## config.mk

```make
export PLATFORM = ihp-sg13g2
export DESIGN_NAME = forwarding_unit
export DESIGN_NICKNAME = d
export VERILOG_FILES = /design/src/rtl/forwarding_unit_pkg.sv /design/src/rtl/forwarding_unit_fwd_tag_reg.sv /design/src/rtl/forwarding_unit.sv
export SDC_FILE = /design/constraint.sdc
export NUM_CORES = 1
export LEC_CHECK = 0
export BUFFER_PORTS_ARGS = -buffer_cell sg13g2_buf_4
export CELL_PAD_IN_SITES_DETAIL_PLACEMENT = 1
export CELL_PAD_IN_SITES_GLOBAL_PLACEMENT = 1
export CORE_MARGIN = 25
export CORE_UTILIZATION = 35
export CTS_CLUSTER_SIZE = 5
export DETAILED_ROUTE_END_ITERATION = 8
export GPL_TIMING_DRIVEN = 0
export PLACE_DENSITY_LB_ADDON = 0.1
export SETUP_SLACK_MARGIN = 0.15
export SLEW_MARGIN = 20
export SYNTH_ARGS = -nofsm -noshare
export SYNTH_HDL_FRONTEND = slang
export SYNTH_SLANG_ARGS = --single-unit
```

## constraint.sdc

```tcl
create_clock -name clk -period 1.02 [get_ports clk]
set_input_delay 0.102 -clock clk [delete_from_list [all_inputs] [get_ports clk]]
set_output_delay 0.102 -clock clk [all_outputs]
set_load 0.01 [all_outputs]
```

## src/rtl/forwarding_unit_pkg.sv

```systemverilog
// -----------------------------------------------------------------------------
// forwarding_unit_pkg
// Shared definitions for the EXE-stage operand forwarding unit:
//   REG_ADDR_LEN   register index width
//   FORW_SEL_LEN   forwarding select width
//   FORW_SEL_*     select encodings steering the EXE operand muxes
//   fwd_tag_t      in-flight destination tag {valid, dest, wbEn, memREn}
//   tagMatches     true when a source register is produced by a tag slot
//   pickSel        priority choice between an EX-slot and a MEM-slot hit
// -----------------------------------------------------------------------------
package forwarding_unit_pkg;

    localparam int REG_ADDR_LEN = 5;
    localparam int FORW_SEL_LEN = 2;

    localparam logic [FORW_SEL_LEN-1:0] FORW_SEL_ID  = 2'd0;
    localparam logic [FORW_SEL_LEN-1:0] FORW_SEL_MEM = 2'd1;
    localparam logic [FORW_SEL_LEN-1:0] FORW_SEL_WB  = 2'd2;

    typedef struct packed {
        logic                    valid;
        logic [REG_ADDR_LEN-1:0] dest;
        logic                    wbEn;
        logic                    memREn;
    } fwd_tag_t;

    // Register 0 is hardwired, so it never matches a producer.
    function automatic logic tagMatches(input fwd_tag_t tag,
                                        input logic [REG_ADDR_LEN-1:0] src);
        return tag.valid && tag.wbEn && (tag.dest == src) && (src != '0);
    endfunction

    // An EX-slot producer is newer than a MEM-slot one, so it wins. The EX-slot
    // instruction will be in MEM when the consumer reaches EXE, hence ALU_res_MEM;
    // the MEM-slot one will be in WB, hence result_WB.
    function automatic logic [FORW_SEL_LEN-1:0] pickSel(input logic exHit,
                                                        input logic memHit);
        if (exHit)
            return FORW_SEL_MEM;
        else if (memHit)
            return FORW_SEL_WB;
        else
            return FORW_SEL_ID;
    endfunction

endpackage

```

## src/rtl/forwarding_unit_fwd_tag_reg.sv

```systemverilog
// -----------------------------------------------------------------------------
// fwd_tag_reg
// One slot of the shadow destination-tag pipeline.
// Ports:
//   clk       pipeline clock, rising edge
//   rst       asynchronous active-high reset, clears the slot
//   i_tag     tag arriving from the previous stage
//   i_bubble  load an empty (invalid) tag instead of i_tag
//   o_tag     registered tag held by this slot
// -----------------------------------------------------------------------------
module fwd_tag_reg
    import forwarding_unit_pkg::*;
(
    input  logic     clk,
    input  logic     rst,
    input  fwd_tag_t i_tag,
    input  logic     i_bubble,
    output fwd_tag_t o_tag
);

    fwd_tag_t r_tag;

    // A bubble clears the whole tag, not only valid, so stale dest bits never
    // linger in an empty slot.
    always_ff @(posedge clk or posedge rst) begin
        if (rst)
            r_tag <= '0;
        else if (i_bubble)
            r_tag <= '0;
        else
            r_tag <= i_tag;
    end

    assign o_tag = r_tag;

endmodule

```

## src/rtl/forwarding_unit.sv

```systemverilog
// -----------------------------------------------------------------------------
// forwarding_unit
// Tracks destination tags of in-flight instructions (EX, MEM, WB slots) and
// produces the registered EXE forwarding selects plus a load-use stall.
// Build option: define FORWARDING_EN for forwarding; when it is undefined the
// unit is a full interlock (selects stay 0, stall on any EX/MEM producer).
// Ports:
//   clk, rst                       clock, asynchronous active-high reset
//   id_valid                       ID holds a real instruction
//   id_src1, id_src2, id_st_src    source register indices
//   id_two_src                     val2 comes from id_src2 (else immediate)
//   id_is_store                    ST_value comes from id_st_src
//   id_dest, id_WB_EN, id_MEM_R_EN destination, writes back, is a load
//   flush                          taken branch, kill the ID instruction
//   val1_sel, val2_sel, ST_val_sel registered selects for the EXE instruction
//   hazard_stall                   combinational stall toward PC and IF/ID
// -----------------------------------------------------------------------------
module forwarding_unit
    import forwarding_unit_pkg::*;
(
    input  logic                    clk,
    input  logic                    rst,
    input  logic                    id_valid,
    input  logic [REG_ADDR_LEN-1:0] id_src1,
    input  logic [REG_ADDR_LEN-1:0] id_src2,
    input  logic [REG_ADDR_LEN-1:0] id_st_src,
    input  logic                    id_two_src,
    input  logic                    id_is_store,
    input  logic [REG_ADDR_LEN-1:0] id_dest,
    input  logic                    id_WB_EN,
    input  logic                    id_MEM_R_EN,
    input  logic                    flush,
    output logic [FORW_SEL_LEN-1:0] val1_sel,
    output logic [FORW_SEL_LEN-1:0] val2_sel,
    output logic [FORW_SEL_LEN-1:0] ST_val_sel,
    output logic                    hazard_stall
);

    fwd_tag_t w_idTag;
    fwd_tag_t w_exTag;
    fwd_tag_t w_memTag;
    fwd_tag_t w_wbTagUnused;
    logic     w_idBubble;
    logic     w_src1Ex, w_src2Ex, w_stEx;
    logic     w_src1Mem, w_src2Mem, w_stMem;
    logic     w_anyEx;

    always_comb begin
        w_idTag        = '0;
        w_idTag.valid  = 1'b1;
        w_idTag.dest   = id_dest;
        w_idTag.wbEn   = id_WB_EN;
        w_idTag.memREn = id_MEM_R_EN;
    end

    // A stalled or flushed ID instruction must not be recorded as in flight.
    assign w_idBubble = ~id_valid | hazard_stall | flush;

    fwd_tag_reg u_exSlot (
        .clk      (clk),
        .rst      (rst),
        .i_tag    (w_idTag),
        .i_bubble (w_idBubble),
        .o_tag    (w_exTag)
    );

    fwd_tag_reg u_memSlot (
        .clk      (clk),
        .rst      (rst),
        .i_tag    (w_exTag),
        .i_bubble (1'b0),
        .o_tag    (w_memTag)
    );

    // The register file writes before it reads, so the WB slot never feeds a
    // decision; it is kept so the shadow pipeline mirrors the real one.
    fwd_tag_reg u_wbSlot (
        .clk      (clk),
        .rst      (rst),
        .i_tag    (w_memTag),
        .i_bubble (1'b0),
        .o_tag    (w_wbTagUnused)
    );

    assign w_src1Ex  = tagMatches(w_exTag, id_src1);
    assign w_src2Ex  = tagMatches(w_exTag, id_src2);
    assign w_stEx    = tagMatches(w_exTag, id_st_src);
    assign w_src1Mem = tagMatches(w_memTag, id_src1);
    assign w_src2Mem = tagMatches(w_memTag, id_src2);
    assign w_stMem   = tagMatches(w_memTag, id_st_src);

    // Only sources the instruction actually reads can create a hazard.
    assign w_anyEx = w_src1Ex | (id_two_src & w_src2Ex) | (id_is_store & w_stEx);

`ifdef FORWARDING_EN

    logic [FORW_SEL_LEN-1:0] w_val1Sel, w_val2Sel, w_stValSel;
    logic [FORW_SEL_LEN-1:0] r_val1Sel, r_val2Sel, r_stValSel;

    // A load's data is only available after MEM, so an EX-slot load cannot be
    // forwarded yet; one stall moves it into MEM where WB forwarding applies.
    assign hazard_stall = id_valid & ~flush & w_anyEx & w_exTag.memREn;

    always_comb begin
        w_val1Sel  = pickSel(w_src1Ex, w_src1Mem);
        w_val2Sel  = FORW_SEL_ID;
        w_stValSel = FORW_SEL_ID;
        if (id_two_src)
            w_val2Sel = pickSel(w_src2Ex, w_src2Mem);
        if (id_is_store)
            w_stValSel = pickSel(w_stEx, w_stMem);
    end

    // The selects travel with the instruction into EXE; bubbles carry 0.
    always_ff @(posedge clk or posedge rst) begin
        if (rst) begin
            r_val1Sel  <= FORW_SEL_ID;
            r_val2Sel  <= FORW_SEL_ID;
            r_stValSel <= FORW_SEL_ID;
        end else if (w_idBubble) begin
            r_val1Sel  <= FORW_SEL_ID;
            r_val2Sel  <= FORW_SEL_ID;
            r_stValSel <= FORW_SEL_ID;
        end else begin
            r_val1Sel  <= w_val1Sel;
            r_val2Sel  <= w_val2Sel;
            r_stValSel <= w_stValSel;
        end
    end

    assign val1_sel   = r_val1Sel;
    assign val2_sel   = r_val2Sel;
    assign ST_val_sel = r_stValSel;

`else

    logic w_anyMem;

    // Without forwarding the consumer waits until the producer reaches WB.
    assign w_anyMem = w_src1Mem | (id_two_src & w_src2Mem) | (id_is_store & w_stMem);

    assign hazard_stall = id_valid & ~flush & (w_anyEx | w_anyMem);

    assign val1_sel   = FORW_SEL_ID;
    assign val2_sel   = FORW_SEL_ID;
    assign ST_val_sel = FORW_SEL_ID;

`endif

endmodule
```

* Yosys cells after proc, flatten, opt, wreduce, memory -nomap -nowiden
Index checks and enable logic that the tools add are counted.
** Operators by class
- Order comparisons :: 0
- Multipliers :: 0
- Divide/modulo/power cells :: 0
- Reductions and logical operators :: 17
- Equality and inequality tests :: 6
- Add/subtract/negate cells :: 0
- Shift-type cells :: 0
- Bitwise gates (word level) :: 15
- Muxes and demuxes :: 1
** Operators by type and width (number)
- 5-bit == test :: 6
- 5-bit nonzero test :: 3
- 1-bit logical AND :: 14
- 8-bit 2-to-1 mux :: 1
- 1-bit OR :: 7
- 1-bit AND :: 6
- 1-bit NOT :: 2
** Storage, ports and cells
- Bits in writable memories :: 0
- Register bits after elaboration :: 14
- Latch bits :: 0
- Bits of input ports :: 28
- Memory bits (read-only) :: 0
- Memories kept :: 0
- Logic and storage cells :: 45

* Depth between registers and ports, before layout
Gate-level depths: netlist of the first run.
- Word-level depth :: 11
- Mapped depth :: 7
- Gate-level depth less buffers :: 6

* Hierarchy
Synthesis of the first run repeated with hierarchy kept, for this count alone.
** Unflattened totals
- Cells, all modules :: 104
- Area, all modules :: 1785.3 um2
** Modules (own cells, without submodules)
- fwd_tag_reg :: cells each 17, seq. area each 391.9 um2, area each 469.9 um2, instances 2
- forwarding_unit :: cells each 70, seq. area each 0.0 um2, area each 845.4 um2, instances 1

* Worst setup path before layout of the first run
OpenSTA, ideal clock, no wires.
- Kind :: register to output
- Start :: reg u_exSlot.r_tag (netlist bit u_exSlot.o_tag[4])
- End :: out hazard_stall
- Stages on the path, launching flop included :: 8
- Setup slack :: -0.003 ns
- Required time :: 0.918 ns
- Arrival time :: 0.921 ns
- Cells stage by stage :: dfrbpq_1 > xor2_1 > nor4_1 > nand4_1 > o21ai_1 > nand3_1 > buf_4 > a21oi_1
** Between the ends
- Word-level cells in the longest chain between the ends :: 8
- Elaborated cells between the ends (all ways) :: 15
- Classes of those cells :: eq/ne (3); bitwise (6); reduce/logical (6)
** Ends and longest elaborated chain
- from (decl) :: line forwarding_unit_fwd_tag_reg.sv:21 : fwd_tag_t r_tag;
- from (signal assigned) :: line forwarding_unit_fwd_tag_reg.sv:31 : r_tag <= i_tag;
- 5-bit == test :: line forwarding_unit_pkg.sv:30 : return tag.valid && tag.wbEn && (tag.dest == src) && (src != '0);
- 1-bit logical AND (2 in series) :: line forwarding_unit_pkg.sv:30
- 1-bit AND :: line forwarding_unit.sv:93 : assign w_anyEx = w_src1Ex | (id_two_src & w_src2Ex) | (id_is_store & w_stEx);
- 1-bit OR :: line forwarding_unit.sv:93
- 1-bit OR * :: line forwarding_unit.sv:93
- 1-bit OR * :: line forwarding_unit.sv:142 : assign hazard_stall = id_valid & ~flush & (w_anyEx | w_anyMem);
- 1-bit AND * :: line forwarding_unit.sv:142
- to (decl) :: line forwarding_unit.sv:36 : output logic hazard_stall
Every way passes the cells marked *; elsewhere a longest branch is shown, timed or not.

* Worst setup path after layout of the first run
- Start :: reg u_exSlot.r_tag (netlist bit u_exSlot.o_tag[6])
- End :: out hazard_stall
Same word-level chain as after synthesis.

==> results of run 1 <==
## cell families (layout without fill, tap and decap cells)
kind of cell	count (synthesis)	after routing	share of synthesized area, %
flip-flops	14	14	44.2
AND/OR/NAND/NOR	26	26	19.5
AO/OA/AOI/OAI	5	5	3.04
buffers and inverters	10	49	4.79
other	1	6	0.467
XOR/XNOR	30	30	28.0
## layout make-up
class / instances / area share (%)
plain buffers: 7 / 2.70
repair buffers: 35 / 22.0
tie cells: 6 / 2.03
flip-flops and latches: 14 / 32.6
inverters: 3 / 0.760
clock buffers: 4 / 1.60
multi-input cells: 61 / 38.3
## cell usage in the layout, fill, tap and decap left out, drive strengths merged
master	synthesis	layout
a22oi	1	1
nand3	2	2
nor2	1	1
buf	7	46
a21oi	2	2
nor4	7	7
and4	6	6
inv	3	3
dfrbpq	14	14
nor2b	1	1
nand4	6	6
xor2	20	20
or4	1	1
and3	1	1
o21ai	2	2
tielo	1	6
xnor2	10	10
nand2b	1	1
## per-layer routing
layer,GRT usage [%],up-vias
Metal1,-,393
Metal2,10.7,290
Metal3,5.18,2
Metal4,0,0
Metal5,0,-
## worst max path at each step
stage	from	to	slack, ns	cells after the start
after floorplan	u_exSlot.o_tag[5]	u_exSlot.o_tag[7]	0.06	7
after global placement	u_memSlot.o_tag[5]	hazard_stall	-0.19	7
after global routing	u_exSlot.o_tag[5]	hazard_stall	-0.38	8
after CTS	u_exSlot.o_tag[6]	hazard_stall	-0.30	8
final	u_exSlot.o_tag[6]	hazard_stall	-0.30	8
after detailed placement	u_memSlot.o_tag[5]	hazard_stall	-0.21	7
## where the power goes
group          switching (mW)  total (mW)  internal [mW]
Combinational          0.0666       0.165         0.0983
Clock                  0.0979       0.168         0.0698
Sequential             0.0156       0.779          0.764
## metrics by stage
step	TNS, ns	worst slack, ns	total power [mW]	std cells	hold WS (ns)
detailed placement	-1.25	-0.206	0.947	120	0.235
CTS	-1.46	-0.300	1.12	129	0.0789
floorplan	0	0.0585	0.860	91	0.207
finish	-1.68	-0.300	1.11	130	0.0849
global placement	-1.17	-0.193	0.942	118	0.239
global route	-2.26	-0.384	1.15	130	0.0660
## worst max-delay path: cells and delay by family, from the launching register on
kind | cells | cell delay, ns
XOR/XNOR | 1 | 0.10
buffers and inverters | 2 | 0.20
flip-flops | 1 | 0.22
AO/OA/AOI/OAI | 2 | 0.14
AND/OR/NAND/NOR | 3 | 0.40
## timing repair
item                                    4_1_cts  5_1_grt
gates cloned                                  0        0
pin swaps                                     8        3
gates resized for setup                       8        5
endpoints found under the hold margin         0        0
setup buffers                                 5        1
endpoints found under the setup margin        8        8
## state kept, by name (all words and copies together) (netlist names)
register	count
u_memSlot.o_tag	7
u_exSlot.o_tag	7
==> impl_metrics.csv, run 1 <==
group,metric,value,unit
status,status,"finished with violations",
status,violations,"negative setup slack",
critical_path,reg2regPathDepth,9,
critical_path,worstSetupPathType,"flop to output port",
timing,layout_worst_path_cycle_share,129,%
floorplan,die_w,117,um
hold_path,hp-start,"id_WB_EN",
finish,fillCellCount,297,
power,irDropWorstVdd,5.35,mV
critical_path,cp_common_cell,"buf_4",
clocking,tritoncts,"done",
timing,worst_pin_slew,0.256,ns
grt,grtUsageTotal,3.80,%
finish,multi_input_area,824,um2
routing,drt_wl_total,3610,um
routing,drtIter0Drc,31,
clocking,ctsLongestPathBuffers,2,
routing,routed-via-count,685,
timing,drv_fanout,0,
clocking,cts-root-buf,"buf_2",
critical_path,worstSetupStartpointType,"flop",
grt,antenna_found_initial,0,
synth,synth_cells,86,
synth,ys_ff_latch,14,
timing,hold_viol_final,0,
floorplan,n_tap_cell,0,
synth,ys_seq_area_share,44.2,%
clocking,cts_htree_levels,1,
timing,setup_ws,-0.300,ns
timing,skew,0.00731,ns
hold_path,hold_end,"u_exSlot.o_tag[1]",
finish,layout-drive-gt1-share,36.9,%
critical_path,reg2reg_to,"u_exSlot.o_tag[3]",
critical_path,cp.required,0.92,ns
routing,firstDrtPassIters,4,
power,p_leak,131,nW
grt,grt_start_max_net_pins,9,
clocking,cts_made_buffers,3,
timing,setup_viol,8,
floorplan,io_pins,35,
timing,slew_viol_final,0,
routing,ant_nets,0,
synth,ys.flop_type,"dfrbpq_1",
floorplan,dieArea,0.0136,mm2
clocking,clock_latency,0.17,ns
placement,dp_hpwl,3050,um
synth,avgSynthCellArea,18.1,um2
finish,utilization,50.8,%
timing,fin_crit,1.32,ns
routing,wl_per_cell,27.8,um
synth,yosys-top-cells-count,"xor2_1 (20), dfrbpq_1 (14), xnor2_1 (10), nor4_1 (7)",
finish,syn2layout_area_growth,38.3,%
synth,yosysTopAreaCellShare,44.2,%
synth,yosys_warnings,1,
critical_path,arrival,1.22,ns
clocking,hold_buffers,0,
routing,metal2_length,2130,um
clocking,cts.sinks,14,
critical_path,worst_path_max_delay_cell,"dfrbpq_2",
routing,highest_layer,"Metal4",
floorplan,placementRows,17,
finish,num_antenna_cells,0,
finish,num-nets-final,159,
routing,viasPerCell,5.27,
grt,grt_overflow,0,
finish,fin_area,0.00215,mm2
floorplan,core-area,0.00423,mm2
placement,port_buffers,27,
hold_path,holdPathStages,2,
critical_path,crit_fanout,4,
timing,slew_headroom,89.8,%
routing,drc,0,
synth,synth_area_leaders,"dfrbpq_1 (44%), xor2_1 (19%), xnor2_1 (9.3%), and4_1 (5.6%), nor4_1 (4.9%)",
routing,wl_metal4,3,um
synth,synth.most_common_cell,"xor2_1",
placement,gp_congestion,0.483,
clocking,clk_pin_slew,0.07,ns
routing,wl_metal3,1480,um
synth,synth_area,0.00155,mm2
placement,place_area,0.00201,mm2
job,drv_cap,0,
power,power_density,518,mW/mm2
timing,max_clock_freq,0.758,GHz
critical_path,worstPathCellList,"xor2_1 -> nor4_1 -> nand4_1 -> o21ai_1 -> nand3_1 -> buf_4 -> a21oi_2 -> buf_4",
critical_path,cpPeakStageDelay,0.22,ns
critical_path,reg2reg_from,"u_exSlot.o_tag[5]",
critical_path,r2r_setup_slack,-0.21,ns
finish,final-seq-area,700,um2
synth,yosys.area.top_type,"dfrbpq_1",
critical_path,cp-end-kind,"output port",
hold_path,worstHoldPathType,"input pin to flop",
timing,rsz0062_at_grt,"true",
grt,grt_pass1_vias,801,
floorplan,start_util,36.8,%
synth,yosysUniqueCellTypes,19,
grt,grt_first_pass_wirelength,5510,um
floorplan,dieHeight,117,um
(Power assumes the default switching activity.)
==> run 2: changes to the inputs <==
- HOLD_SLACK_MARGIN: not set -> 0.15
- REMOVE_ABC_BUFFERS: not set -> 1
==> run 2 against run 1 <==
Against the previous run: the run still ends with negative setup slack unresolved; global-route usage fell by 0.081 points; critical endpoint unchanged; register-to-register slack lost 0.03 ns; die area is the same.
==> impl_metrics.csv, run 2 (same netlist as run 1, synthesis figures left out) <==
group,metric,value,unit
grt,grt_pass1_vias,766,
finish,mostFrequentLayoutCells,"buf_4 (27), xor2_1 (20), xnor2_1 (10), dfrbpq_2 (10), buf_1 (8)",
timing,rsz0062_at_grt,"true",
job,drv_cap,0,
critical_path,arrival,1.18,ns
critical_path,worstSetupPathType,"flop to output port",
floorplan,die_w,117,um
timing,setup_viol,8,
status,violations,"negative setup slack",
grt,antenna_found_initial,0,
grt,grt_start_max_net_pins,9,
critical_path,cpPeakStageDelay,0.22,ns
routing,routed-via-count,724,
clocking,cts.sinks,14,
placement,gp_congestion,0.498,
grt,grt_first_pass_wirelength,5490,um
floorplan,start_util,36.8,%
timing,worst_pin_slew,0.248,ns
finish,fillCellCount,283,
floorplan,dieArea,0.0136,mm2
timing,slew_viol_final,0,
critical_path,reg2regPathDepth,10,
critical_path,crit_fanout,4,
finish,layout-drive-gt1-share,36.2,%
clocking,clk_pin_slew,0.07,ns
timing,drv_fanout,0,
timing,fin_crit,1.29,ns
floorplan,dieHeight,117,um
finish,final_common_cell,"buf_4",
routing,ant_nets,0,
clocking,cts_htree_levels,1,
timing,slew_headroom,90.1,%
routing,drt_wl_total,3810,um
finish,multi_input_area,829,um2
finish,syn2layout_area_growth,41.7,%
grt,grt_overflow,0,
routing,firstDrtPassIters,4,
timing,setup_ws,-0.267,ns
routing,wl_metal4,103,um
floorplan,io_pins,35,
timing,hold_viol_final,0,
power,irDropWorstVdd,7.56,mV
clocking,ctsLongestPathBuffers,2,
routing,wl_metal3,1400,um
floorplan,core-area,0.00423,mm2
placement,post-place-ws,-0.316,ns
hold_path,worstHoldPathType,"input pin to flop",
critical_path,worstPathCellList,"buf_1 -> xor2_1 -> nor4_2 -> nand4_1 -> o21ai_1 -> nand3_1 -> a21oi_1 -> buf_4",
clocking,clock_latency,0.16,ns
grt,grtUsageTotal,3.72,%
routing,wl_per_cell,29.3,um
power,total_power,1.11,mW
critical_path,worst_path_max_delay_cell,"dfrbpq_2",
placement,dp_hpwl,3100,um
power,power_density,506,mW/mm2
hold_path,holdPathStages,3,
critical_path,cp.required,0.92,ns
power,p_leak,129,nW
status,status,"finished with violations",
finish,num-nets-final,160,
finish,final-seq-area,704,um2
clocking,cts_made_buffers,3,
critical_path,cp-end-kind,"output port",
timing,skew,0.00188,ns
clocking,cts-root-buf,"buf_2",
critical_path,worstSetupStartpointType,"flop",
clocking,tritoncts,"done",
floorplan,n_tap_cell,0,
routing,metal2_length,2310,um
timing,layout_worst_path_cycle_share,126,%
finish,num_antenna_cells,0,
floorplan,placementRows,17,
routing,drc,0,
routing,viasPerCell,5.57,
routing,drtIter0Drc,46,
routing,highest_layer,"Metal4",
timing,max_clock_freq,0.777,GHz
placement,port_buffers,27,
critical_path,r2r_setup_slack,-0.24,ns
-- run 2: cell types whose count changed in the layout (fill, tap and decap cells not counted), sizes merged --
cell	before	now
buf	46	40
dlygate4sd3	0	6
-- run 2: path summary, 6_finish.rpt --
check	startpoint	end
worst max register to register	u_exSlot.o_tag[5]	u_exSlot.o_tag[6]
max in group asynchronous	rst	u_memSlot.o_tag[1]
min in group asynchronous	rst	u_exSlot.o_tag[5]
worst min register to register	u_exSlot.o_tag[7]	u_memSlot.o_tag[7]
worst max-delay path	u_exSlot.o_tag[5]	hazard_stall
worst min-delay path	flush	u_exSlot.o_tag[7]
-- run 2: layout make-up --
cell class	instances	share of cell area, %
clock buffers	3	1.24
flip-flops and latches	14	32.0
multi-input cells	61	37.7
repair buffers	43	26.4
inverters	3	0.742
tie cells	6	1.98
-- run 2: power breakdown --
group	internal, mW	switching, mW
clock	0.0590	0.0934
combinational	0.107	0.0724
sequential	0.765	0.0171
total	0.932	0.183
-- run 2: metal layers --
metal | vias to the layer above | global-route usage, %
Metal1 | 393 | -
Metal3 | 14 | 4.61
Metal5 | - | 0
Metal4 | 0 | 0
Metal2 | 317 | 11.1
-- run 2: worst max-delay path: cells and delay by family, from the launching register on --
kind / cells / cell delay [ns]
compound gates: 2 / 0.17
flops: 1 / 0.22
xor+xnor: 1 / 0.10
buf+inv: 2 / 0.19
simple gates: 3 / 0.34
-- run 2: what timing repair did --
item	in CTS	in global routing
setup buffers	6	2
hold buffers	6	0
endpoints found under the hold margin	6	0
setup endpoints to repair	8	8
resized for setup	14	3
pin swaps	10	9
-- run 2: metrics by stage --
step                      hold slack [ns]  instances  util [%]  instance area, um2  TNS, ns
final                               0.214        130      52.1                2200    -1.85
after CTS                           0.210        128      51.4                2170    -1.18
after global placement              0.238        111      45.5                1920    -1.75
after global routing                0.222        130      52.1                2200    -2.51
after floorplan                     0.196         84         -                1530   -0.497
after detailed placement            0.236        113      45.9                1940    -2.04
==> run 3: changes to the inputs <==
- CTS_BUF_LIST: not set -> sg13g2_buf_16
- HOLD_SLACK_MARGIN: 0.15 -> not set
==> run 3 against run 2 <==
Against the previous run: non-clock buffer count fell by 8; sequential share of layout area barely moved; combinational power fell by 7%; the flow still finishes with violations (negative setup slack); clock-buffer cell count did not move; largest power group unchanged; final area fell by 0.16%; worst setup slack improved by 0.084 ns; fmax rose by 7.0%; via count fell by 5.2%; clock power rose to 3.7 times the previous value; largest cell class unchanged; global-route usage rose by 0.16 points; hold slack got worse by 0.073 ns.
==> impl_metrics.csv, run 3 (same netlist as run 1, synthesis figures left out) <==
group,metric,value,unit
status,status,"finished with violations",
status,violations,"negative setup slack",
placement,post-place-ws,-0.316,ns
timing,holdWs,0.141,ns
finish,num_antenna_cells,0,
clocking,cts_htree_levels,1,
clocking,clk_pin_slew,0.02,ns
floorplan,die_w,117,um
timing,slew_headroom,90.1,%
timing,skew,0.000314,ns
timing,worst_pin_slew,0.249,ns
routing,drtIter0Drc,53,
hold_path,worstHoldPathType,"input pin to flop",
clocking,clock_latency,0.12,ns
clocking,cts.sinks,14,
finish,layout-drive-gt1-share,39.3,%
critical_path,worstSetupPathType,"flop to output port",
power,irDropWorstVdd,5.92,mV
timing,drv_fanout,0,
timing,setup_ws,-0.183,ns
finish,final_common_cell,"buf_4",
timing,fin_crit,1.20,ns
timing,rsz0062_at_grt,"true",
finish,num-nets-final,152,
finish,mostFrequentLayoutCells,"buf_4 (27), xor2_1 (20), xnor2_1 (10)",
grt,grt_start_max_net_pins,9,
finish,instances_no_fill,122,
grt,antenna_found_initial,0,
routing,drc,0,
critical_path,cp-end-kind,"output port",
timing,setup_viol,8,
job,drv_cap,0,
timing,layout_worst_path_cycle_share,118,%
clocking,ctsLongestPathBuffers,2,
floorplan,placementRows,17,
floorplan,dieHeight,117,um
floorplan,core-area,0.00423,mm2
floorplan,dieArea,0.0136,mm2
floorplan,start_util,36.8,%
power,power_density,695,mW/mm2
placement,port_buffers,27,
power,p_leak,130,nW
placement,gp_congestion,0.498,
timing,slew_viol_final,0,
placement,place_inst,113,
routing,viasPerCell,5.62,
critical_path,crit_fanout,4,
clocking,tritoncts,"done",
routing,routed-via-count,686,
grt,grtUsageTotal,3.88,%
critical_path,arrival,1.10,ns
clocking,hold_buffers,0,
floorplan,io_pins,35,
clocking,cts-root-buf,"buf_16",
routing,firstDrtPassIters,4,
timing,hold_viol_final,0,
finish,utilization,52.0,%
finish,syn2layout_area_growth,41.5,%
grt,grt_pass1_vias,764,
placement,dp_hpwl,3100,um
critical_path,worstSetupStartpointType,"flop",
grt,grt_first_pass_wirelength,5670,um
grt,grt_overflow,0,
routing,wl_per_cell,31.5,um
grt,use_metal4,0,%
grt,top_usage_layer,"Metal2",
grt,metal3_usage,4.97,%
grt,gr-usage-metal2,11.3,%
clocking,cts_made_buffers,3,
routing,drt_wl_total,3840,um
routing,ant_nets,0,
timing,max_clock_freq,0.831,GHz
timing,tns,-0.888,ns
critical_path,cp.required,0.92,ns
floorplan,n_tap_cell,0,
[run 3: changes by cell type in the layout (fill, tap and decap cells not counted)]
cell / previous run / this run
nor4_2: 4 / 5
nor4_1: 3 / 2
buf_16: 0 / 3
buf_8: 1 / 0
dlygate4sd3_1: 6 / 0
a21oi_2: 0 / 1
a21oi_1: 2 / 1
buf_1: 8 / 6
buf_2: 4 / 2
dfrbpq_1: 4 / 5
dfrbpq_2: 10 / 9
[run 3: critical path, cell delays in order, from the launching register on]
cell,delay [ns]
dfrbpq_2,0.20
xor2_1,0.12
nor4_2,0.17
nand4_1,0.12
a21oi_1,0.12
nor2_2,0.07
a21oi_2,0.08
buf_4,0.10
[run 3: cell type report]
type / count / area, um2
Sequential cell: 14 / 702
Inverter: 3 / 16.3
Multi-Input combinational cell: 61 / 846
Clock buffer: 3 / 136
Timing Repair Buffer: 35 / 454
Fill cell: 283 / 2030
Tie cell: 6 / 43.5
[run 3: routing by layer]
metal	part of all wire (%)	routed length, um	up-vias
Metal5	0	0	-
Metal4	0.13	5	0
Metal3	37	1440	2
Metal2	62	2400	304
Metal1	-	-	380
[run 3: path summary, 6_finish.rpt]
kind	start	endpoint	slack [ns]	depth (start not counted)
worst min-delay path	id_dest[4]	u_exSlot.o_tag[6]	0.14	2
worst max register to register	u_exSlot.o_tag[6]	u_exSlot.o_tag[6]	-0.12	7
max in group asynchronous	rst	u_memSlot.o_tag[4]	0.57	3
min in group asynchronous	rst	u_exSlot.o_tag[5]	0.39	3
worst min register to register	u_exSlot.o_tag[4]	u_memSlot.o_tag[4]	0.23	0
worst max-delay path	u_exSlot.o_tag[5]	hazard_stall	-0.18	7
[run 3: what timing repair did]
item	CTS	global route
gates cloned	0	0
gates resized for setup	14	3
setup buffers	4	2
endpoints found under the setup margin	8	8
pin swaps	13	9
[run 3: power by group]
group	internal (mW)	switching, mW
clock	0.428	0.141
combinational	0.0953	0.0721
sequential	0.774	0.0170
total	1.30	0.230
[run 3: through the flow]
stage	power [mW]	area, um2
detailed placement	0.942	1940
finish	1.53	2200
global placement	0.935	1920
CTS	1.53	2170
floorplan	0.853	1530
global route	1.57	2200
